This design was run with a modified .lib file in place of the original IHP SG13G2 PDK's. Gate delays, capacitances and power were changed (see the excerpt below), so these are not the results of the original IHP SG13G2. The PDK's .lef, .gds and wire RC files are unchanged.

**config.mk**
```make
export PLATFORM = ihp-sg13g2
export DESIGN_NAME = serial_programmer
export DESIGN_NICKNAME = d
export VERILOG_FILES = /design/src/rtl/serial_programmer_pkg.sv /design/src/rtl/sync2.sv /design/src/rtl/serial_programmer.sv
export SDC_FILE = /design/constraint.sdc
export NUM_CORES = 1
export LEC_CHECK = 0
export BUFFER_PORTS_ARGS = -buffer_cell sg13g2_buf_2
export CAP_MARGIN = 5
export CORE_MARGIN = 20
export CORE_UTILIZATION = 55
export DETAILED_ROUTE_END_ITERATION = 6
export LIB_FILES = /design/modified/sg13g2_stdcell_typ_1p20V_25C.lib
export PLACE_DENSITY = 0.84
export SKIP_CTS_REPAIR_TIMING = 1
export SLEW_MARGIN = 20
export SYNTH_ARGS = -nofsm -noshare
export SYNTH_HDL_FRONTEND = slang
export SYNTH_SLANG_ARGS = --single-unit
```
**constraint.sdc**
```tcl
create_clock -name i_clk -period 1.5 [get_ports i_clk]
set_input_delay 0.225 -clock i_clk [delete_from_list [all_inputs] [get_ports i_clk]]
set_output_delay 0.225 -clock i_clk [all_outputs]
set_load 0.02 [all_outputs]
```
**src/rtl/serial_programmer_pkg.sv**
```systemverilog
// Shared types and frame constants for the serial gain-stage programmer.
package serial_programmer_pkg;

    typedef enum logic [2:0] {
        StIdle,
        StRst,
        StShift,
        StWait,
        StDone,
        StError
    } state_e;

    localparam int unsigned FrameLen = 6;
    localparam int unsigned GainA1W  = 2;
    localparam int unsigned GainA2W  = 3;

endpackage

```
**src/rtl/sync2.sv**
```systemverilog
// Two-flop synchronizer for a single asynchronous level input.
module sync2 (
    input  logic clk,
    input  logic rst,
    input  logic d,
    output logic q
);

    logic ff1_q;
    logic ff2_q;

    always_ff @(posedge clk or posedge rst) begin
        if (rst) begin
            ff1_q <= 1'b0;
            ff2_q <= 1'b0;
        end else begin
            ff1_q <= d;
            ff2_q <= ff1_q;
        end
    end

    assign q = ff2_q;

endmodule

```
**src/rtl/serial_programmer.sv**
```systemverilog
// Resets a downstream gain stage, shifts a 6-bit gain frame out serially, then waits for ready.
module serial_programmer
    import serial_programmer_pkg::*;
#(
    parameter int unsigned CLK_DIV    = 2,
    parameter int unsigned RST_CYCLES = 4,
    parameter int unsigned TIMEOUT    = 64
) (
    input  logic               i_clk,
    input  logic               i_reset,
    input  logic               i_start,
    input  logic [GainA1W-1:0] i_gainA1,
    input  logic [GainA2W-1:0] i_gainA2,
    input  logic               i_ready,
    output logic               o_resetbAll,
    output logic               o_sclk,
    output logic               o_sdin,
    output logic               o_busy,
    output logic               o_done,
    output logic               o_err
);

    localparam logic [9:0] RstLast = 10'(RST_CYCLES - 1);
    localparam logic [9:0] DivLast = 10'(CLK_DIV - 1);
    localparam logic [9:0] ToLast  = 10'(TIMEOUT - 1);
    localparam logic [2:0] BitLast = 3'(FrameLen - 1);

    state_e               state_q, state_d;
    logic [9:0]           cnt_q, cnt_d;
    logic [2:0]           bit_q, bit_d;
    logic [2:0]           bit_nxt;
    logic                 sclk_q, sclk_d;
    logic                 sdin_q, sdin_d;
    logic                 resetb_q, resetb_d;
    logic [GainA1W-1:0]   a1_q, a1_d;
    logic [GainA2W-1:0]   a2_q, a2_d;
    logic [FrameLen-1:0]  frame;
    logic                 ready_sync;

    sync2 u_sync_ready (
        .clk (i_clk),
        .rst (i_reset),
        .d   (i_ready),
        .q   (ready_sync)
    );

    // Bit 0 is the dummy lead bit, then A1 LSB-first, then A2 LSB-first.
    assign frame   = {a2_q, a1_q, 1'b0};
    assign bit_nxt = bit_q + 3'd1;

    always_comb begin
        state_d  = state_q;
        cnt_d    = cnt_q;
        bit_d    = bit_q;
        sclk_d   = sclk_q;
        sdin_d   = sdin_q;
        resetb_d = resetb_q;
        a1_d     = a1_q;
        a2_d     = a2_q;
        unique case (state_q)
            StIdle, StDone, StError: begin
                if (state_q == StDone) state_d = StIdle;
                if (i_start) begin
                    state_d  = StRst;
                    a1_d     = i_gainA1;
                    a2_d     = i_gainA2;
                    cnt_d    = '0;
                    bit_d    = '0;
                    sclk_d   = 1'b0;
                    sdin_d   = 1'b0;
                    resetb_d = 1'b0;
                end
            end
            StRst: begin
                if (cnt_q == RstLast) begin
                    state_d  = StShift;
                    cnt_d    = '0;
                    bit_d    = '0;
                    resetb_d = 1'b1;
                    sdin_d   = frame[0];
                end else begin
                    cnt_d = cnt_q + 10'd1;
                end
            end
            StShift: begin
                if (cnt_q == DivLast) begin
                    cnt_d  = '0;
                    sclk_d = ~sclk_q;
                    // Data only moves on the falling edge of sclk.
                    if (sclk_q) begin
                        if (bit_q == BitLast) begin
                            state_d = StWait;
                            sclk_d  = 1'b0;
                            sdin_d  = 1'b0;
                            bit_d   = '0;
                        end else begin
                            bit_d  = bit_nxt;
                            sdin_d = frame[bit_nxt];
                        end
                    end
                end else begin
                    cnt_d = cnt_q + 10'd1;
                end
            end
            StWait: begin
                if (ready_sync) begin
                    state_d = StDone;
                    cnt_d   = '0;
                end else if (cnt_q == ToLast) begin
                    state_d = StError;
                    cnt_d   = '0;
                end else begin
                    cnt_d = cnt_q + 10'd1;
                end
            end
            default: state_d = StIdle;
        endcase
    end

    always_ff @(posedge i_clk or posedge i_reset) begin
        if (i_reset) begin
            state_q  <= StIdle;
            cnt_q    <= '0;
            bit_q    <= '0;
            sclk_q   <= 1'b0;
            sdin_q   <= 1'b0;
            resetb_q <= 1'b0;
            a1_q     <= '0;
            a2_q     <= '0;
        end else begin
            state_q  <= state_d;
            cnt_q    <= cnt_d;
            bit_q    <= bit_d;
            sclk_q   <= sclk_d;
            sdin_q   <= sdin_d;
            resetb_q <= resetb_d;
            a1_q     <= a1_d;
            a2_q     <= a2_d;
        end
    end

    assign o_resetbAll = resetb_q;
    assign o_sclk      = sclk_q;
    assign o_sdin      = sdin_q;
    assign o_busy      = (state_q == StRst) || (state_q == StShift) || (state_q == StWait);
    assign o_done      = (state_q == StDone);
    assign o_err       = (state_q == StError);

endmodule

```
**ihp-sg13g2_excerpts/config.mk**
```make
# Some lines of ihp-sg13g2/config.mk
# A value set with ?= is a default, which the design's own settings replace.
export DONT_USE_CELLS += \
sg13g2_lgcp_1 \
sg13g2_sighold \
sg13g2_slgcp_1 \
sg13g2_dfrbp_2
export IO_PLACER_V ?= Metal2
export IO_PLACER_H ?= Metal3
export CORE_MARGIN ?= 17.5
export PLACE_DENSITY ?= 0.65
export MIN_ROUTING_LAYER    ?= Metal2
export MAX_ROUTING_LAYER    ?= Metal5
```
**ihp-sg13g2_excerpts/tech.lef**
```lef
# Some lines of ihp-sg13g2/lef/sg13g2_tech.lef
LAYER Metal1
  TYPE ROUTING ;
  DIRECTION HORIZONTAL ;
  PITCH 0.42 ;
  WIDTH 0.16 ;
END Metal1
LAYER Metal2
  TYPE ROUTING ;
  DIRECTION VERTICAL ;
  PITCH 0.48 ;
  WIDTH 0.20 ;
END Metal2
LAYER Metal3
  TYPE ROUTING ;
  DIRECTION HORIZONTAL ;
  PITCH 0.42 ;
  WIDTH 0.20 ;
END Metal3
LAYER Metal4
  TYPE ROUTING ;
  DIRECTION VERTICAL ;
  PITCH 0.48 ;
  WIDTH 0.20 ;
END Metal4
LAYER Metal5
  TYPE ROUTING ;
  DIRECTION HORIZONTAL ;
  PITCH 0.42 ;
  WIDTH 0.20 ;
END Metal5
# Some lines of ihp-sg13g2/lef/sg13g2_stdcell.lef
SITE CoreSite
  CLASS CORE ;
  SIZE 0.48 BY 3.78 ;
END CoreSite
```
**ihp-sg13g2_excerpts/setRC.tcl**
```tcl
# Some lines of ihp-sg13g2/setRC.tcl
# kohm/um and pF/um, for estimates until the routed wires are extracted.
set_layer_rc -layer Metal2 -resistance 2.53519E-03 -capacitance 1.69121E-04
set_layer_rc -layer Metal3 -resistance 1.54329E-03 -capacitance 1.82832E-04
set_layer_rc -layer Metal4 -resistance 6.31424E-04 -capacitance 1.66454E-04
set_layer_rc -layer Metal5 -resistance 6.84051E-04 -capacitance 8.57431E-05
set_wire_rc -signal -resistance 2.07259E-03 -capacitance 1.73072E-04
set_wire_rc -clock -resistance 2.48603E-03 -capacitance 1.44812E-04
```
**ihp-sg13g2_excerpts/modified/cells.lib**
```liberty
/* modified .lib: these are not the original PDK's values */
/* Excerpt of the modified library that the flow read. Cells: for some kinds of gate, the type with
   the most instances after synthesis (run 1). It also covers part of the worst setup path after
   synthesis (run 1). Some of that path's arcs have their delay table, with only the index points
   near the path's slews and loads. Of an arc's conditions, only those that set its delay on the
   path are kept. Further tables are examples, with their first few index points only. Everything
   else is left out. */
/* /design/modified/sg13g2_stdcell_typ_1p20V_25C.lib (modified) */
library (sg13g2_stdcell_typ_1p20V_25C) {
  delay_model : table_lookup;
  capacitive_load_unit (1,pf);
  leakage_power_unit : "1pW";
  time_unit : "1ns";
  voltage_unit : "1V";
  nom_voltage : 1.2;
  power_lut_template (POWER_7x7ds1) {
    variable_1 : input_transition_time;
    variable_2 : total_output_net_capacitance;
  }
  lu_table_template (TIMING_DELAY_7x7ds1) {
    variable_1 : input_net_transition;
    variable_2 : total_output_net_capacitance;
  }
  power_lut_template (passive_POWER_7x1ds1) {
    variable_1 : input_transition_time;
  }
  cell (sg13g2_a21oi_1) {
    area : 9.072;
    cell_leakage_power : 109.898;
    pin (Y) {
      direction : "output";
      function : "!((A1*A2)+B1)";
    }
    pin (A1) {
      direction : "input";
      capacitance : 0.00349615;
    }
    pin (A2) {
      direction : "input";
      capacitance : 0.00353741;
    }
    pin (B1) {
      direction : "input";
      capacitance : 0.00333882;
    }
  }
  cell (sg13g2_a221oi_1) {
    area : 14.5152;
    pin (Y) {
      direction : "output";
      function : "!((A1*A2)+(B1*B2)+C1)";
      timing () {
        related_pin : "A1";
        timing_sense : negative_unate;
        timing_type : combinational;
        when : "(A2 * B1 * !B2 * !C1)";
        cell_rise (TIMING_DELAY_7x7ds1) {
          index_1 ("0.0966, 0.174");
          index_2 ("0.001, 0.0234");
          values ( \
            "0.144597, 0.361446", \
            "0.165648, 0.386006" \
          );
        }
      }
    }
    pin (A1) {
      direction : "input";
      capacitance : 0.0034412;
    }
    pin (A2) {
      direction : "input";
      capacitance : 0.00348287;
    }
    pin (B1) {
      direction : "input";
      capacitance : 0.00339245;
    }
    pin (B2) {
      direction : "input";
      capacitance : 0.00350388;
    }
    pin (C1) {
      direction : "input";
      capacitance : 0.00331284;
    }
  }
  cell (sg13g2_and2_1) {
    area : 9.072;
    cell_leakage_power : 180.269;
    pin (X) {
      direction : "output";
      function : "(A*B)";
    }
    pin (A) {
      direction : "input";
      capacitance : 0.00221203;
    }
    pin (B) {
      direction : "input";
      capacitance : 0.00220642;
    }
  }
  cell (sg13g2_and2_2) {
    area : 10.8864;
    pin (X) {
      direction : "output";
      function : "(A*B)";
      timing () {
        related_pin : "A";
        timing_sense : positive_unate;
        timing_type : combinational;
        cell_rise (TIMING_DELAY_7x7ds1) {
          index_1 ("0.174, 0.3294, 0.6408");
          index_2 ("0.001, 0.0468, 0.078");
          values ( \
            "0.106906, 0.166529, 0.199176", \
            "0.135012, 0.197476, 0.229783", \
            "0.174055, 0.243003, 0.275413" \
          );
        }
      }
    }
    pin (A) {
      direction : "input";
      capacitance : 0.00220862;
    }
    pin (B) {
      direction : "input";
      capacitance : 0.0022213;
    }
  }
  cell (sg13g2_buf_1) {
    area : 7.2576;
    cell_leakage_power : 94.8726;
    pin (X) {
      direction : "output";
      function : "A";
      timing () {
        related_pin : "A";
        timing_sense : positive_unate;
        timing_type : combinational;
        cell_rise (TIMING_DELAY_7x7ds1) {
          index_1 ("0.0186, 0.0966");
          index_2 ("0.001, 0.0234, 0.039");
          values ( \
            "0.0293235, 0.0680358, 0.0937457", \
            "0.0489548, 0.0880445, 0.113796" \
          );
        }
      }
    }
    pin (A) {
      direction : "input";
      capacitance : 0.0024671;
    }
  }
  cell (sg13g2_dfrbpq_1) {
    area : 48.9888;
    cell_leakage_power : 469.675;
    pin (Q) {
      direction : "output";
      function : "IQ";
      timing () {
        related_pin : "CLK";
        timing_sense : non_unate;
        timing_type : rising_edge;
        cell_fall (TIMING_DELAY_7x7ds1) {
          index_1 ("0.0186, 0.0966");
          index_2 ("0.001, 0.0234");
          values ( \
            "0.092571, 0.125471", \
            "0.115136, 0.148112" \
          );
        }
      }
    }
    pin (CLK) {
      direction : "input";
      capacitance : 0.00246502;
      internal_power () {
        rise_power (passive_POWER_7x1ds1) {
          index_1 ("0.0186, 0.0966");
          values ( \
            "0.0127038, 0.0122596" \
          );
        }
      }
    }
    pin (D) {
      direction : "input";
      capacitance : 0.00126346;
    }
    pin (RESET_B) {
      direction : "input";
      capacitance : 0.00452713;
    }
    ff (IQ,IQN) {
      clear : "RESET_B'";
      clocked_on : "CLK";
      next_state : "D";
    }
  }
  cell (sg13g2_inv_1) {
    area : 5.4432;
    cell_leakage_power : 52.9227;
    pin (Y) {
      direction : "output";
      function : "!(A)";
      timing () {
        related_pin : "A";
        timing_sense : negative_unate;
        timing_type : combinational;
        cell_rise (TIMING_DELAY_7x7ds1) {
          index_1 ("0.0186, 0.0966");
          index_2 ("0.001, 0.0234, 0.039");
          values ( \
            "0.0160405, 0.0662196, 0.0999469", \
            "0.0310701, 0.0993556, 0.134427" \
          );
        }
      }
    }
    pin (A) {
      direction : "input";
      capacitance : 0.00332624;
    }
  }
  cell (sg13g2_mux2_1) {
    area : 18.144;
    cell_leakage_power : 332.558;
    pin (X) {
      direction : "output";
      function : "(!S*A0)+(S*A1)";
      timing () {
        related_pin : "S";
        timing_sense : negative_unate;
        timing_type : combinational;
        when : "(A0 * !A1)";
        cell_fall (TIMING_DELAY_7x7ds1) {
          index_1 ("0.174, 0.3294");
          index_2 ("0.001, 0.0234, 0.039");
          values ( \
            "0.127556, 0.171041, 0.195064", \
            "0.147696, 0.191244, 0.2152" \
          );
        }
      }
      internal_power () {
        related_pin : "S";
        rise_power (POWER_7x7ds1) {
          index_1 ("0.0186, 0.0966");
          index_2 ("0.001, 0.0234");
          values ( \
            "0.00807833, 0.00841706", \
            "0.00799703, 0.00831859" \
          );
        }
      }
    }
    pin (A0) {
      direction : "input";
      capacitance : 0.00286397;
    }
    pin (A1) {
      direction : "input";
      capacitance : 0.00297115;
    }
    pin (S) {
      direction : "input";
      capacitance : 0.00520182;
    }
  }
  cell (sg13g2_nand2_1) {
    area : 7.2576;
    cell_leakage_power : 103.994;
    pin (Y) {
      direction : "output";
      function : "!(A*B)";
    }
    pin (A) {
      direction : "input";
      capacitance : 0.00346312;
    }
    pin (B) {
      direction : "input";
      capacitance : 0.00357374;
    }
  }
  cell (sg13g2_nand4_1) {
    area : 10.8864;
    pin (Y) {
      direction : "output";
      function : "!(A*B*C*D)";
      timing () {
        related_pin : "B";
        timing_sense : negative_unate;
        timing_type : combinational;
        cell_fall (TIMING_DELAY_7x7ds1) {
          index_1 ("0.0186, 0.0966, 0.174");
          index_2 ("0.001, 0.0234");
          values ( \
            "0.0733599, 0.256674", \
            "0.100018, 0.289662", \
            "0.119002, 0.320943" \
          );
        }
      }
    }
    pin (A) {
      direction : "input";
      capacitance : 0.00344524;
    }
    pin (B) {
      direction : "input";
      capacitance : 0.00361241;
    }
    pin (C) {
      direction : "input";
      capacitance : 0.00363488;
    }
    pin (D) {
      direction : "input";
      capacitance : 0.00359921;
    }
  }
  cell (sg13g2_nor2_1) {
    area : 7.2576;
    cell_leakage_power : 85.4112;
    pin (Y) {
      direction : "output";
      function : "!(A+B)";
    }
    pin (A) {
      direction : "input";
      capacitance : 0.00349678;
    }
    pin (B) {
      direction : "input";
      capacitance : 0.00335692;
    }
  }
  cell (sg13g2_nor4_2) {
    area : 21.7728;
    pin (Y) {
      direction : "output";
      function : "!(A+B+C+D)";
      timing () {
        related_pin : "B";
        timing_sense : negative_unate;
        timing_type : combinational;
        cell_rise (TIMING_DELAY_7x7ds1) {
          index_1 ("0.0186, 0.0966");
          index_2 ("0.001, 0.0468");
          values ( \
            "0.122362, 0.43839", \
            "0.151538, 0.469094" \
          );
        }
      }
    }
    pin (A) {
      direction : "input";
      capacitance : 0.00662271;
    }
    pin (B) {
      direction : "input";
      capacitance : 0.00657473;
    }
    pin (C) {
      direction : "input";
      capacitance : 0.00652287;
    }
    pin (D) {
      direction : "input";
      capacitance : 0.00636407;
    }
  }
  cell (sg13g2_o21ai_1) {
    area : 9.072;
    cell_leakage_power : 145.636;
    pin (Y) {
      direction : "output";
      function : "!((A1+A2)*B1)";
      timing () {
        related_pin : "A1";
        timing_sense : negative_unate;
        timing_type : combinational;
        cell_rise (TIMING_DELAY_7x7ds1) {
          index_1 ("0.0186, 0.0966");
          index_2 ("0.001, 0.0234");
          values ( \
            "0.0661731, 0.221391", \
            "0.0943948, 0.253472" \
          );
        }
      }
      internal_power () {
        related_pin : "B1";
        rise_power (POWER_7x7ds1) {
          index_1 ("0.0186, 0.0966, 0.174");
          index_2 ("0.001, 0.0234");
          values ( \
            "0.00207137, 0.00269951", \
            "0.00188378, 0.00241082", \
            "0.00206514, 0.0022339" \
          );
        }
      }
    }
    pin (A1) {
      direction : "input";
      capacitance : 0.00394471;
    }
    pin (A2) {
      direction : "input";
      capacitance : 0.0039085;
    }
    pin (B1) {
      direction : "input";
      capacitance : 0.00375527;
    }
  }
  cell (sg13g2_or2_1) {
    area : 9.072;
    cell_leakage_power : 135.576;
    pin (X) {
      direction : "output";
      function : "(A+B)";
      timing () {
        related_pin : "A";
        timing_sense : positive_unate;
        timing_type : combinational;
        cell_rise (TIMING_DELAY_7x7ds1) {
          index_1 ("0.0186, 0.0966");
          index_2 ("0.001, 0.0234, 0.039");
          values ( \
            "0.0501664, 0.108883, 0.147539", \
            "0.0832421, 0.142425, 0.181127" \
          );
        }
      }
    }
    pin (A) {
      direction : "input";
      capacitance : 0.00207375;
    }
    pin (B) {
      direction : "input";
      capacitance : 0.00192958;
    }
  }
  cell (sg13g2_xor2_1) {
    area : 14.5152;
    cell_leakage_power : 131.22;
    pin (X) {
      direction : "output";
      function : "(A^B)";
      timing () {
        related_pin : "A";
        timing_sense : non_unate;
        timing_type : combinational;
        cell_rise (TIMING_DELAY_7x7ds1) {
          index_1 ("0.0186, 0.0966, 0.174");
          index_2 ("0.001, 0.0234");
          values ( \
            "0.0657733, 0.213547", \
            "0.0978204, 0.250619", \
            "0.117432, 0.281826" \
          );
        }
      }
    }
    pin (A) {
      direction : "input";
      capacitance : 0.00540055;
    }
    pin (B) {
      direction : "input";
      capacitance : 0.00482747;
    }
  }
}
```
The following results are with the modified .lib, not the original.
; ---- Use of the excerpt's cells after synthesis (run 1)
[synth_cells_by_type]
columns = lib_cell, n, area_um2
row1 = dfrbpq_1, 26, 1273.7
row2 = nor2_1, 15, 108.9
row3 = o21ai_1, 13, 117.9
row4 = nand2_1, 13, 94.3
row5 = a21oi_1, 12, 108.9
row6 = mux2_1, 8, 145.2
row7 = inv_1, 7, 38.1
row8 = xor2_1, 6, 87.1
row9 = and2_1, 5, 45.4
row10 = nand4_1, 3, 32.7
row11 = buf_1, 3, 21.8
row12 = nor4_2, 2, 43.5
row13 = a221oi_1, 2, 29.0
row14 = and2_2, 1, 10.9
row15 = or2_1, 1, 9.1
row16 = types not in the excerpt (17), 39, 444.5
row17 = total, 156, 2610.8

; ---- Worst setup path after synthesis (run 1), arc by arc
; No wires, ideal clock.
[synth_path_start]
path_kind = reg-to-reg
launch_clk_at_ns = 0.0000
[synth_arcs]
columns = lib_cell, arc, edges, in_slew_ns, load_cap_pF, arc_delay_ns
row1 = dfrbpq_1, CLK -> Q, rise -> fall, 0.0000, 0.0153, 0.1082
row2 = nor4_2, B -> Y, fall -> rise, 0.0334, 0.0152, 0.2257
row3 = and2_2, A -> X, rise -> rise, 0.2158, 0.0143, 0.1320
row4 = nand4_1, B -> Y, rise -> fall, 0.0401, 0.0105, 0.1594
row5 = a221oi_1, A1 -> Y, fall -> rise, 0.1617, 0.0105, 0.2555
row6 = mux2_1, S -> X, rise -> fall, 0.2136, 0.0013, 0.1332
[synth_capture]
arrival_time_ns = 1.0141
required_ns = 1.4292
setup_slack_ns = 0.4151

The following results are with the modified .lib, not the original.
==> flow_summary.ini, run 1 <==
[timing]
fanout_violations = 0
timing.final.crit_share_pct = 84.9
hold_violations = 0
skew_ps = 3.15
whs_ps = 117
tightest_slew_ps = 327
max_freq_ghz = 0.785
min_period_ps = 1270
tns_ps = 0
slew_viol_final = 0
maxSlewHeadroom_pct = 87.0
setup_violations = 0
rsz0062_at_grt = false
setup_slack_ps = 227

[synthesis]
synthDistinctLibCells = 32
synth_cells = 156
syn_area_per_cell_um2 = 16.7
yosysWarningCount = 1
synth_seq_cells = 26
syn_nets = 165
netlist_area_um2 = 2610
synth-seq-area-share_pct = 48.8

[routing]
route.metal3.wl_um = 1800
drc_errors = 0
dr_total_vias = 1202
final_antenna_net_count = 0
via_per_inst = 6.72
wl_per_cell_um = 23.5
drtIter0Drc = 109
wl_um = 4210
dr.pass1.iters = 4
drt-metal2-wl_um = 2210
wl_metal4_um = 196

[cells_and_area]
layout-drive-gt1-share_pct = 15.6
diodes = 0
syn2layout_area_growth_pct = 6.39
nNetsFinal = 188
nFillCells = 226
layout_commonest_cell = dfrbpq_1
final_cell_mix = 26 x dfrbpq_1, 19 x buf_2, 15 x nor2_1

[floorplan]
start_util_pct = 59.2
die-area_um2 = 11900
core_um2 = 4410
fp-row-count = 17
io_pins = 15
tap_cells = 0
die_x_um = 109
die_y_um = 109

[clock_tree]
cts.clk_slew.worst_paths_ps = 40
numCtsBuffers = 5
cts_buffer_depth = 2
tritoncts = done
clk_latency_ps = 110
clock-sinks = 26
htree_levels = 2
cts-root-buf = buf_2

[global_route]
grt_pass1_vias = 1141
grt_max_degree = 9
grt_pass1_wl_um = 6800
antenna_found_initial = 0
gr-usage-all-layers_pct = 5.07
grt_overflow = 0

[power_and_ir_drop]
peakVddDrop_mv = 4.45
leakage_uw = 0.116
powerDensity_nw_per_um2 = 972

[placement]
portBuffers = 14
dp_hpwl_um = 3290
routabilityCongestion = 0.502
dp_slack_ps = 251

[setup_path]
worstPathRequired_ps = 1540
end_kind = flop
arrival_ps = 1320
critPathLaunchType = flop
crit_fanout = 5
crit_type = flop to flop

[outcome]
status = complete, no violations

[flow_run]
maxCapViolations = 0

[min_path]
hold_path_class = flop to flop
cells in the mapped netlist (all sizes together):
cell type	number	area share [%]
nand4	3	1.3
and3	1	0.49
a221oi	2	1.1
nand3	8	2.8
nor2b	6	2.4
or2	1	0.35
mux2	8	5.6
a21o	4	1.9
nand2	14	4.0
xor2	6	3.3
a21oi	13	4.7
nor2	16	4.6
dfrbpq	26	49
inv	7	1.5
nand2b	4	1.6
nand3b	1	0.49
o21ai	13	4.5
buf	6	3.0
and2	6	2.2
nor3	1	0.35
and4	1	0.56
nor4	7	3.8
a22oi	2	0.83
through the flow:
step           total power (uW)  util (%)  std cells  area, um^2
6_report                   2700      63.0        179        2780
5_1_grt                    2830      63.0        179        2780
4_1_cts                    2700      63.0        179        2780
3_5_place_dp               2500      61.6        172        2720
3_3_place_gp               2470      61.6        172        2720
2_1_floorplan              2320         -        156        2610
layer usage:
metal,up-vias,part of all wire [%],track usage [%]
Metal2,546,53,13.7
Metal1,609,-,-
Metal4,2,4.7,0
Metal3,45,43,7.44
Metal5,-,0.024,0
worst paths after layout:
path / start / endpoint / cells after the start / slack [ps]
min reg2reg: u_sync_ready.ff1_q$_DFF_PP0_ / u_sync_ready.q$_DFF_PP0_ / 0 / 120
max in group asynchronous: i_reset / cnt_q[5]$_DFFE_PP0P_ / 4 / 930
min: u_sync_ready.ff1_q$_DFF_PP0_ / u_sync_ready.q$_DFF_PP0_ / 0 / 120
max reg2reg: cnt_q[8]$_DFFE_PP0P_ / state_q[0]$_DFFE_PP0P_ / 5 / 230
min in group asynchronous: i_reset / a2_q[1]$_DFFE_PP0P_ / 2 / 320
max: cnt_q[8]$_DFFE_PP0P_ / state_q[0]$_DFFE_PP0P_ / 5 / 230
flip-flops by register name, indices dropped and copies added (netlist names):
register / flops
bit_q: 3
cnt_q: 10
o_sdin: 1
a2_q: 3
a1_q: 2
o_sclk: 1
o_resetbAll: 1
u_sync_ready.ff1_q: 1
u_sync_ready.q: 1
state_q: 3
layout make-up:
| class | count | area, um^2 | share of cell area (%) |
|---|---|---|---|
| repair buffers | 22 | 185 | 6.66 |
| flip-flops and latches | 26 | 1270 | 45.9 |
| multi-input cells | 117 | 1220 | 44.0 |
| inverters | 7 | 38.1 | 1.37 |
| clock buffers | 7 | 59.9 | 2.16 |
worst max-delay path: stages, from the launching register on:
cell	delay [ps]
dfrbpq_1	130
nor4_2	310
and2_2	160
nand4_1	190
a221oi_1	280
mux2_1	140
power by group:
part	switching, uW	internal, uW
clock	129	70.8
combinational	554	401
sequential	130	1410
kinds of logic after synthesis:
group,count (synthesis),share of synthesized area [%]
buffers and inverters,13,4.45
multiplexers,8,5.56
XOR/XNOR,6,3.34
AO/OA/AOI/OAI,34,13.1
AND/OR/NAND/NOR,69,24.7
flip-flops,26,48.8
(Power assumes the default switching activity.)
==> run 2, diff against run 1 <==
- CORE_UTILIZATION: 55 -> 52
- PLACE_DENSITY: 0.84 -> 0.83
- clock period: 1.5 -> 1 ns (I/O delays scaled with it)
The following results are with the modified .lib, not the original.
==> run 2 against run 1 <==
Net effect:
- sequential cell count stayed put
- critical path depth increased by 2
- worst hold slack lost 25 ps
- sequential power grew 51%
- first-iteration DRC count fell by 10%
- die area is 3.6% higher
- clock skew rose by 1.0 ps
- critical path type unchanged
- critical endpoint unchanged
- largest cell class unchanged
- highest routed layer is now Metal4
==> flow_summary.ini, run 2 (same netlist as run 1, synthesis figures left out) <==
[routing]
drc_errors = 0
wl_per_cell_um = 22.5
via_per_inst = 6.34
wl_um = 4680
dr_total_vias = 1319
final_antenna_net_count = 0
dr.pass1.iters = 4
drtIter0Drc = 98

[clock_tree]
cts_buffer_depth = 2
numCtsBuffers = 5
clk_latency_ps = 110
clock-sinks = 26
tritoncts = done
cts-root-buf = buf_4
cts.clk_slew.worst_paths_ps = 30
htree_levels = 2

[flow_run]
maxCapViolations = 0

[timing]
timing.final.crit_share_pct = 98.8
skew_ps = 4.17
hold_violations = 0
min_period_ps = 988
fanout_violations = 0
max_freq_ghz = 1.01
tns_ps = 0
setup_slack_ps = 12.3
slew_viol_final = 0
rsz0062_at_grt = true
setup_violations = 0
tightest_slew_ps = 225
maxSlewHeadroom_pct = 91.0

[setup_path]
reg2reg_to = state_q[0]$_DFFE_PP0P_
max_stage_delay_ps = 200
crit_type = flop to flop
end_kind = flop
worstPathRequired_ps = 1040
reg2reg_depth = 7
arrival_ps = 1030
crit_fanout = 6
path_cells = buf_1, inv_1, nor4_1, nor4_1, a221oi_1, buf_2, mux2_1
rr_startpoint = state_q[1]$_DFFE_PP0P_
critPathLaunchType = flop
critPathSlowestCell = nor4_1
critPathMostFrequentCell = nor4_1
reg2reg_setup_slack_ps = 10

[cells_and_area]
final_cell_mix = 33 x buf_1, 23 x dfrbpq_1, 20 x buf_2
layout-drive-gt1-share_pct = 20.7
top_register = cnt_q
final_util_pct = 63.9
final_cells = 208
largest_reg_flops = 10
layout_commonest_cell = buf_1
syn2layout_area_growth_pct = 17.4
nNetsFinal = 216
diodes = 0

[floorplan]
die-area_um2 = 12300
fp-row-count = 18
die_x_um = 111
io_pins = 15
die_y_um = 111
core_um2 = 4800
tap_cells = 0
start_util_pct = 54.4

[placement]
placedCellCount = 189
portBuffers = 14
dp_hpwl_um = 3460
routabilityCongestion = 0.504
dp_slack_ps = -7.29

[power_and_ir_drop]
leakage_uw = 0.127
powerDensity_nw_per_um2 = 1450
peakVddDrop_mv = 12.4

[global_route]
grt_max_degree = 9
grt_pass1_wl_um = 7520
antenna_found_initial = 0
grt_pass1_vias = 1307
gr-usage-all-layers_pct = 5.45
grt_overflow = 0

[min_path]
min_to = u_sync_ready.ff1_q$_DFF_PP0_
hold_path_class = primary input to flop
whs_path_depth = 1
min_from = i_ready

[outcome]
status = complete, no violations
==> run 2: power breakdown <==
part / internal (uW) / total, uW / switching [uW]
Sequential: 2130 / 2330 / 201
Clock: 188 / 403 / 214
Combinational: 765 / 1730 / 960
==> run 2: final cells by class <==
cell class	instances	area [um^2]
fillers	233	1730
flip-flops and latches	26	1280
multi-input cells	117	1260
repair buffers	50	399
clock buffers	8	94.3
inverters	7	38.1
==> run 2: worst max path at each step <==
stage	start	to	slack (ps)	cells after the start
after global placement	cnt_q[2]$_DFFE_PP0P_	state_q[1]$_DFFE_PP0P_	-20	7
after global routing	state_q[1]$_DFFE_PP0P_	state_q[0]$_DFFE_PP0P_	-50	7
after detailed placement	cnt_q[2]$_DFFE_PP0P_	state_q[0]$_DFFE_PP0P_	-7	7
final	state_q[1]$_DFFE_PP0P_	state_q[0]$_DFFE_PP0P_	10	7
after floorplan	cnt_q[9]$_DFFE_PP0P_	state_q[1]$_DFFE_PP0P_	-80	5
after CTS	cnt_q[2]$_DFFE_PP0P_	state_q[0]$_DFFE_PP0P_	-20	7
==> run 2: critical path: cells and delay by family, from the launching register on <==
kind	cells	cell delay (ps)
simple gates	2	300
buf+inv	3	260
flops	1	150
compound gates	1	100
mux	1	100
==> run 2: metal layers <==
layer / GRT usage, % / vias to the layer above / part of all wire, % / wire, um
Metal5: 0 / - / 0 / 0
Metal4: 0 / 0 / 5.2 / 242
Metal3: 8.36 / 50 / 41 / 1940
Metal2: 14.2 / 600 / 53 / 2490
Metal1: - / 669 / - / -
==> run 2: stage by stage <==
stage | hold slack, ps | power (uW) | area [um^2]
6_report | 91.8 | 4460 | 3070
5_1_grt | 83.3 | 4690 | 3070
4_1_cts | 88.1 | 4300 | 2940
3_5_place_dp | 112 | 3880 | 2850
3_3_place_gp | 112 | 3830 | 2850
2_1_floorplan | 109 | 3480 | 2620
==> run 3, diff against run 2 <==
- CORE_MARGIN: 20 -> not set
The following results are with the modified .lib, not the original.
==> run 3 against run 2 <==
Net effect:
- routed wire length decreased by 7.9%
- core utilization shrank 1.8 points
- total power fell by 2.8%
- largest power group unchanged
==> flow_summary.ini, run 3 (same netlist as run 1, synthesis figures left out) <==
[setup_path]
critPathLaunchType = flop
reg2reg_depth = 7
crit_type = flop to flop
arrival_ps = 1020
crit_fanout = 4
worstPathRequired_ps = 1040
end_kind = flop

[clock_tree]
tritoncts = done
clock-sinks = 26
cts_buffer_depth = 2
cts.clk_slew.worst_paths_ps = 30
htree_levels = 2
clk_latency_ps = 110
cts-root-buf = buf_4
numCtsBuffers = 5

[floorplan]
core_um2 = 4800
io_pins = 15
die-area_um2 = 11200
fp-row-count = 18
tap_cells = 0
start_util_pct = 54.4
die_y_um = 106
die_x_um = 106

[timing]
skew_ps = 5.87
whs_ps = 84.8
slew_viol_final = 0
timing.final.crit_share_pct = 97.8
tightest_slew_ps = 340
min_period_ps = 978
tns_ps = 0
maxSlewHeadroom_pct = 86.4
setup_violations = 0
hold_violations = 0
max_freq_ghz = 1.02
rsz0062_at_grt = true
fanout_violations = 0

[flow_run]
maxCapViolations = 0

[cells_and_area]
layout_commonest_cell = buf_1
top_register = cnt_q
final_util_pct = 62.1
diodes = 0
final_cell_mix = 27 x buf_1, 20 x dfrbpq_1, 17 x buf_2
layout-drive-gt1-share_pct = 20.1
nNetsFinal = 207
syn2layout_area_growth_pct = 14.2
largest_reg_flops = 10

[power_and_ir_drop]
peakVddDrop_mv = 13.6
leakage_uw = 0.129
powerDensity_nw_per_um2 = 1450

[placement]
dp_hpwl_um = 3270
portBuffers = 14
routabilityCongestion = 0.466

[global_route]
grt_overflow = 0
gr-usage-all-layers_pct = 5.72
grt_pass1_wl_um = 7030
antenna_found_initial = 0
grt_pass1_vias = 1226
grt_max_degree = 9

[min_path]
hold_path_class = primary input to flop
whs_path_depth = 1

[routing]
via_per_inst = 6.34
dr.pass1.iters = 4
dr_total_vias = 1261
drtIter0Drc = 54
final_antenna_net_count = 0
wl_um = 4310
drc_errors = 0
wl_per_cell_um = 21.6

[outcome]
status = complete, no violations
run 3: power breakdown:
group	switching, uW	total, uW	internal [uW]
clock network	222	411	189
logic	898	1600	705
registers	185	2320	2130
run 3: worst paths after layout:
kind | from | to | slack, ps
setup / recovery | cnt_q[8]$_DFFE_PP0P_ | state_q[1]$_DFFE_PP0P_ | 20
hold / removal | i_ready | u_sync_ready.ff1_q$_DFF_PP0_ | 80
setup reg to reg | cnt_q[8]$_DFFE_PP0P_ | state_q[1]$_DFFE_PP0P_ | 20
hold reg to reg | u_sync_ready.ff1_q$_DFF_PP0_ | u_sync_ready.q$_DFF_PP0_ | 110
max in group asynchronous | i_reset | bit_q[0]$_DFFE_PP0P_ | 560
min in group asynchronous | i_reset | cnt_q[1]$_DFFE_PP0P_ | 220
run 3: cell type report:
cell class	count	area, um^2
inverters	7	38.1
clock buffers	8	94.3
flip-flops and latches	26	1280
multi-input cells	117	1240
repair buffers	41	328
fillers	250	1820
run 3: worst max-delay path, cell delays in order, from the launching register on:
cell	delay [ps]
dfrbpq_2	120
nor4_2	180
and2_2	130
nand4_1	90
buf_1	60
a221oi_1	150
buf_2	80
mux2_1	100
run 3: metrics by stage:
stage | std cells | cell area (um^2) | worst slack, ps | total power (uW)
2_1_floorplan | 156 | 2620 | -80.8 | 3480
3_3_place_gp | 184 | 2810 | 5.44 | 3790
3_5_place_dp | 184 | 2810 | -9.83 | 3840
4_1_cts | 192 | 2910 | -16.2 | 4260
5_1_grt | 199 | 2980 | -25.3 | 4560
6_report | 199 | 2980 | 21.6 | 4330
run 3: layer usage:
metal / track usage [%] / vias up / wire [um]
Metal5: 0 / - / 0
Metal4: 0 / 0 / 259
Metal3: 8.11 / 55 / 1770
Metal2: 15.7 / 557 / 2280
Metal1: - / 649 / -
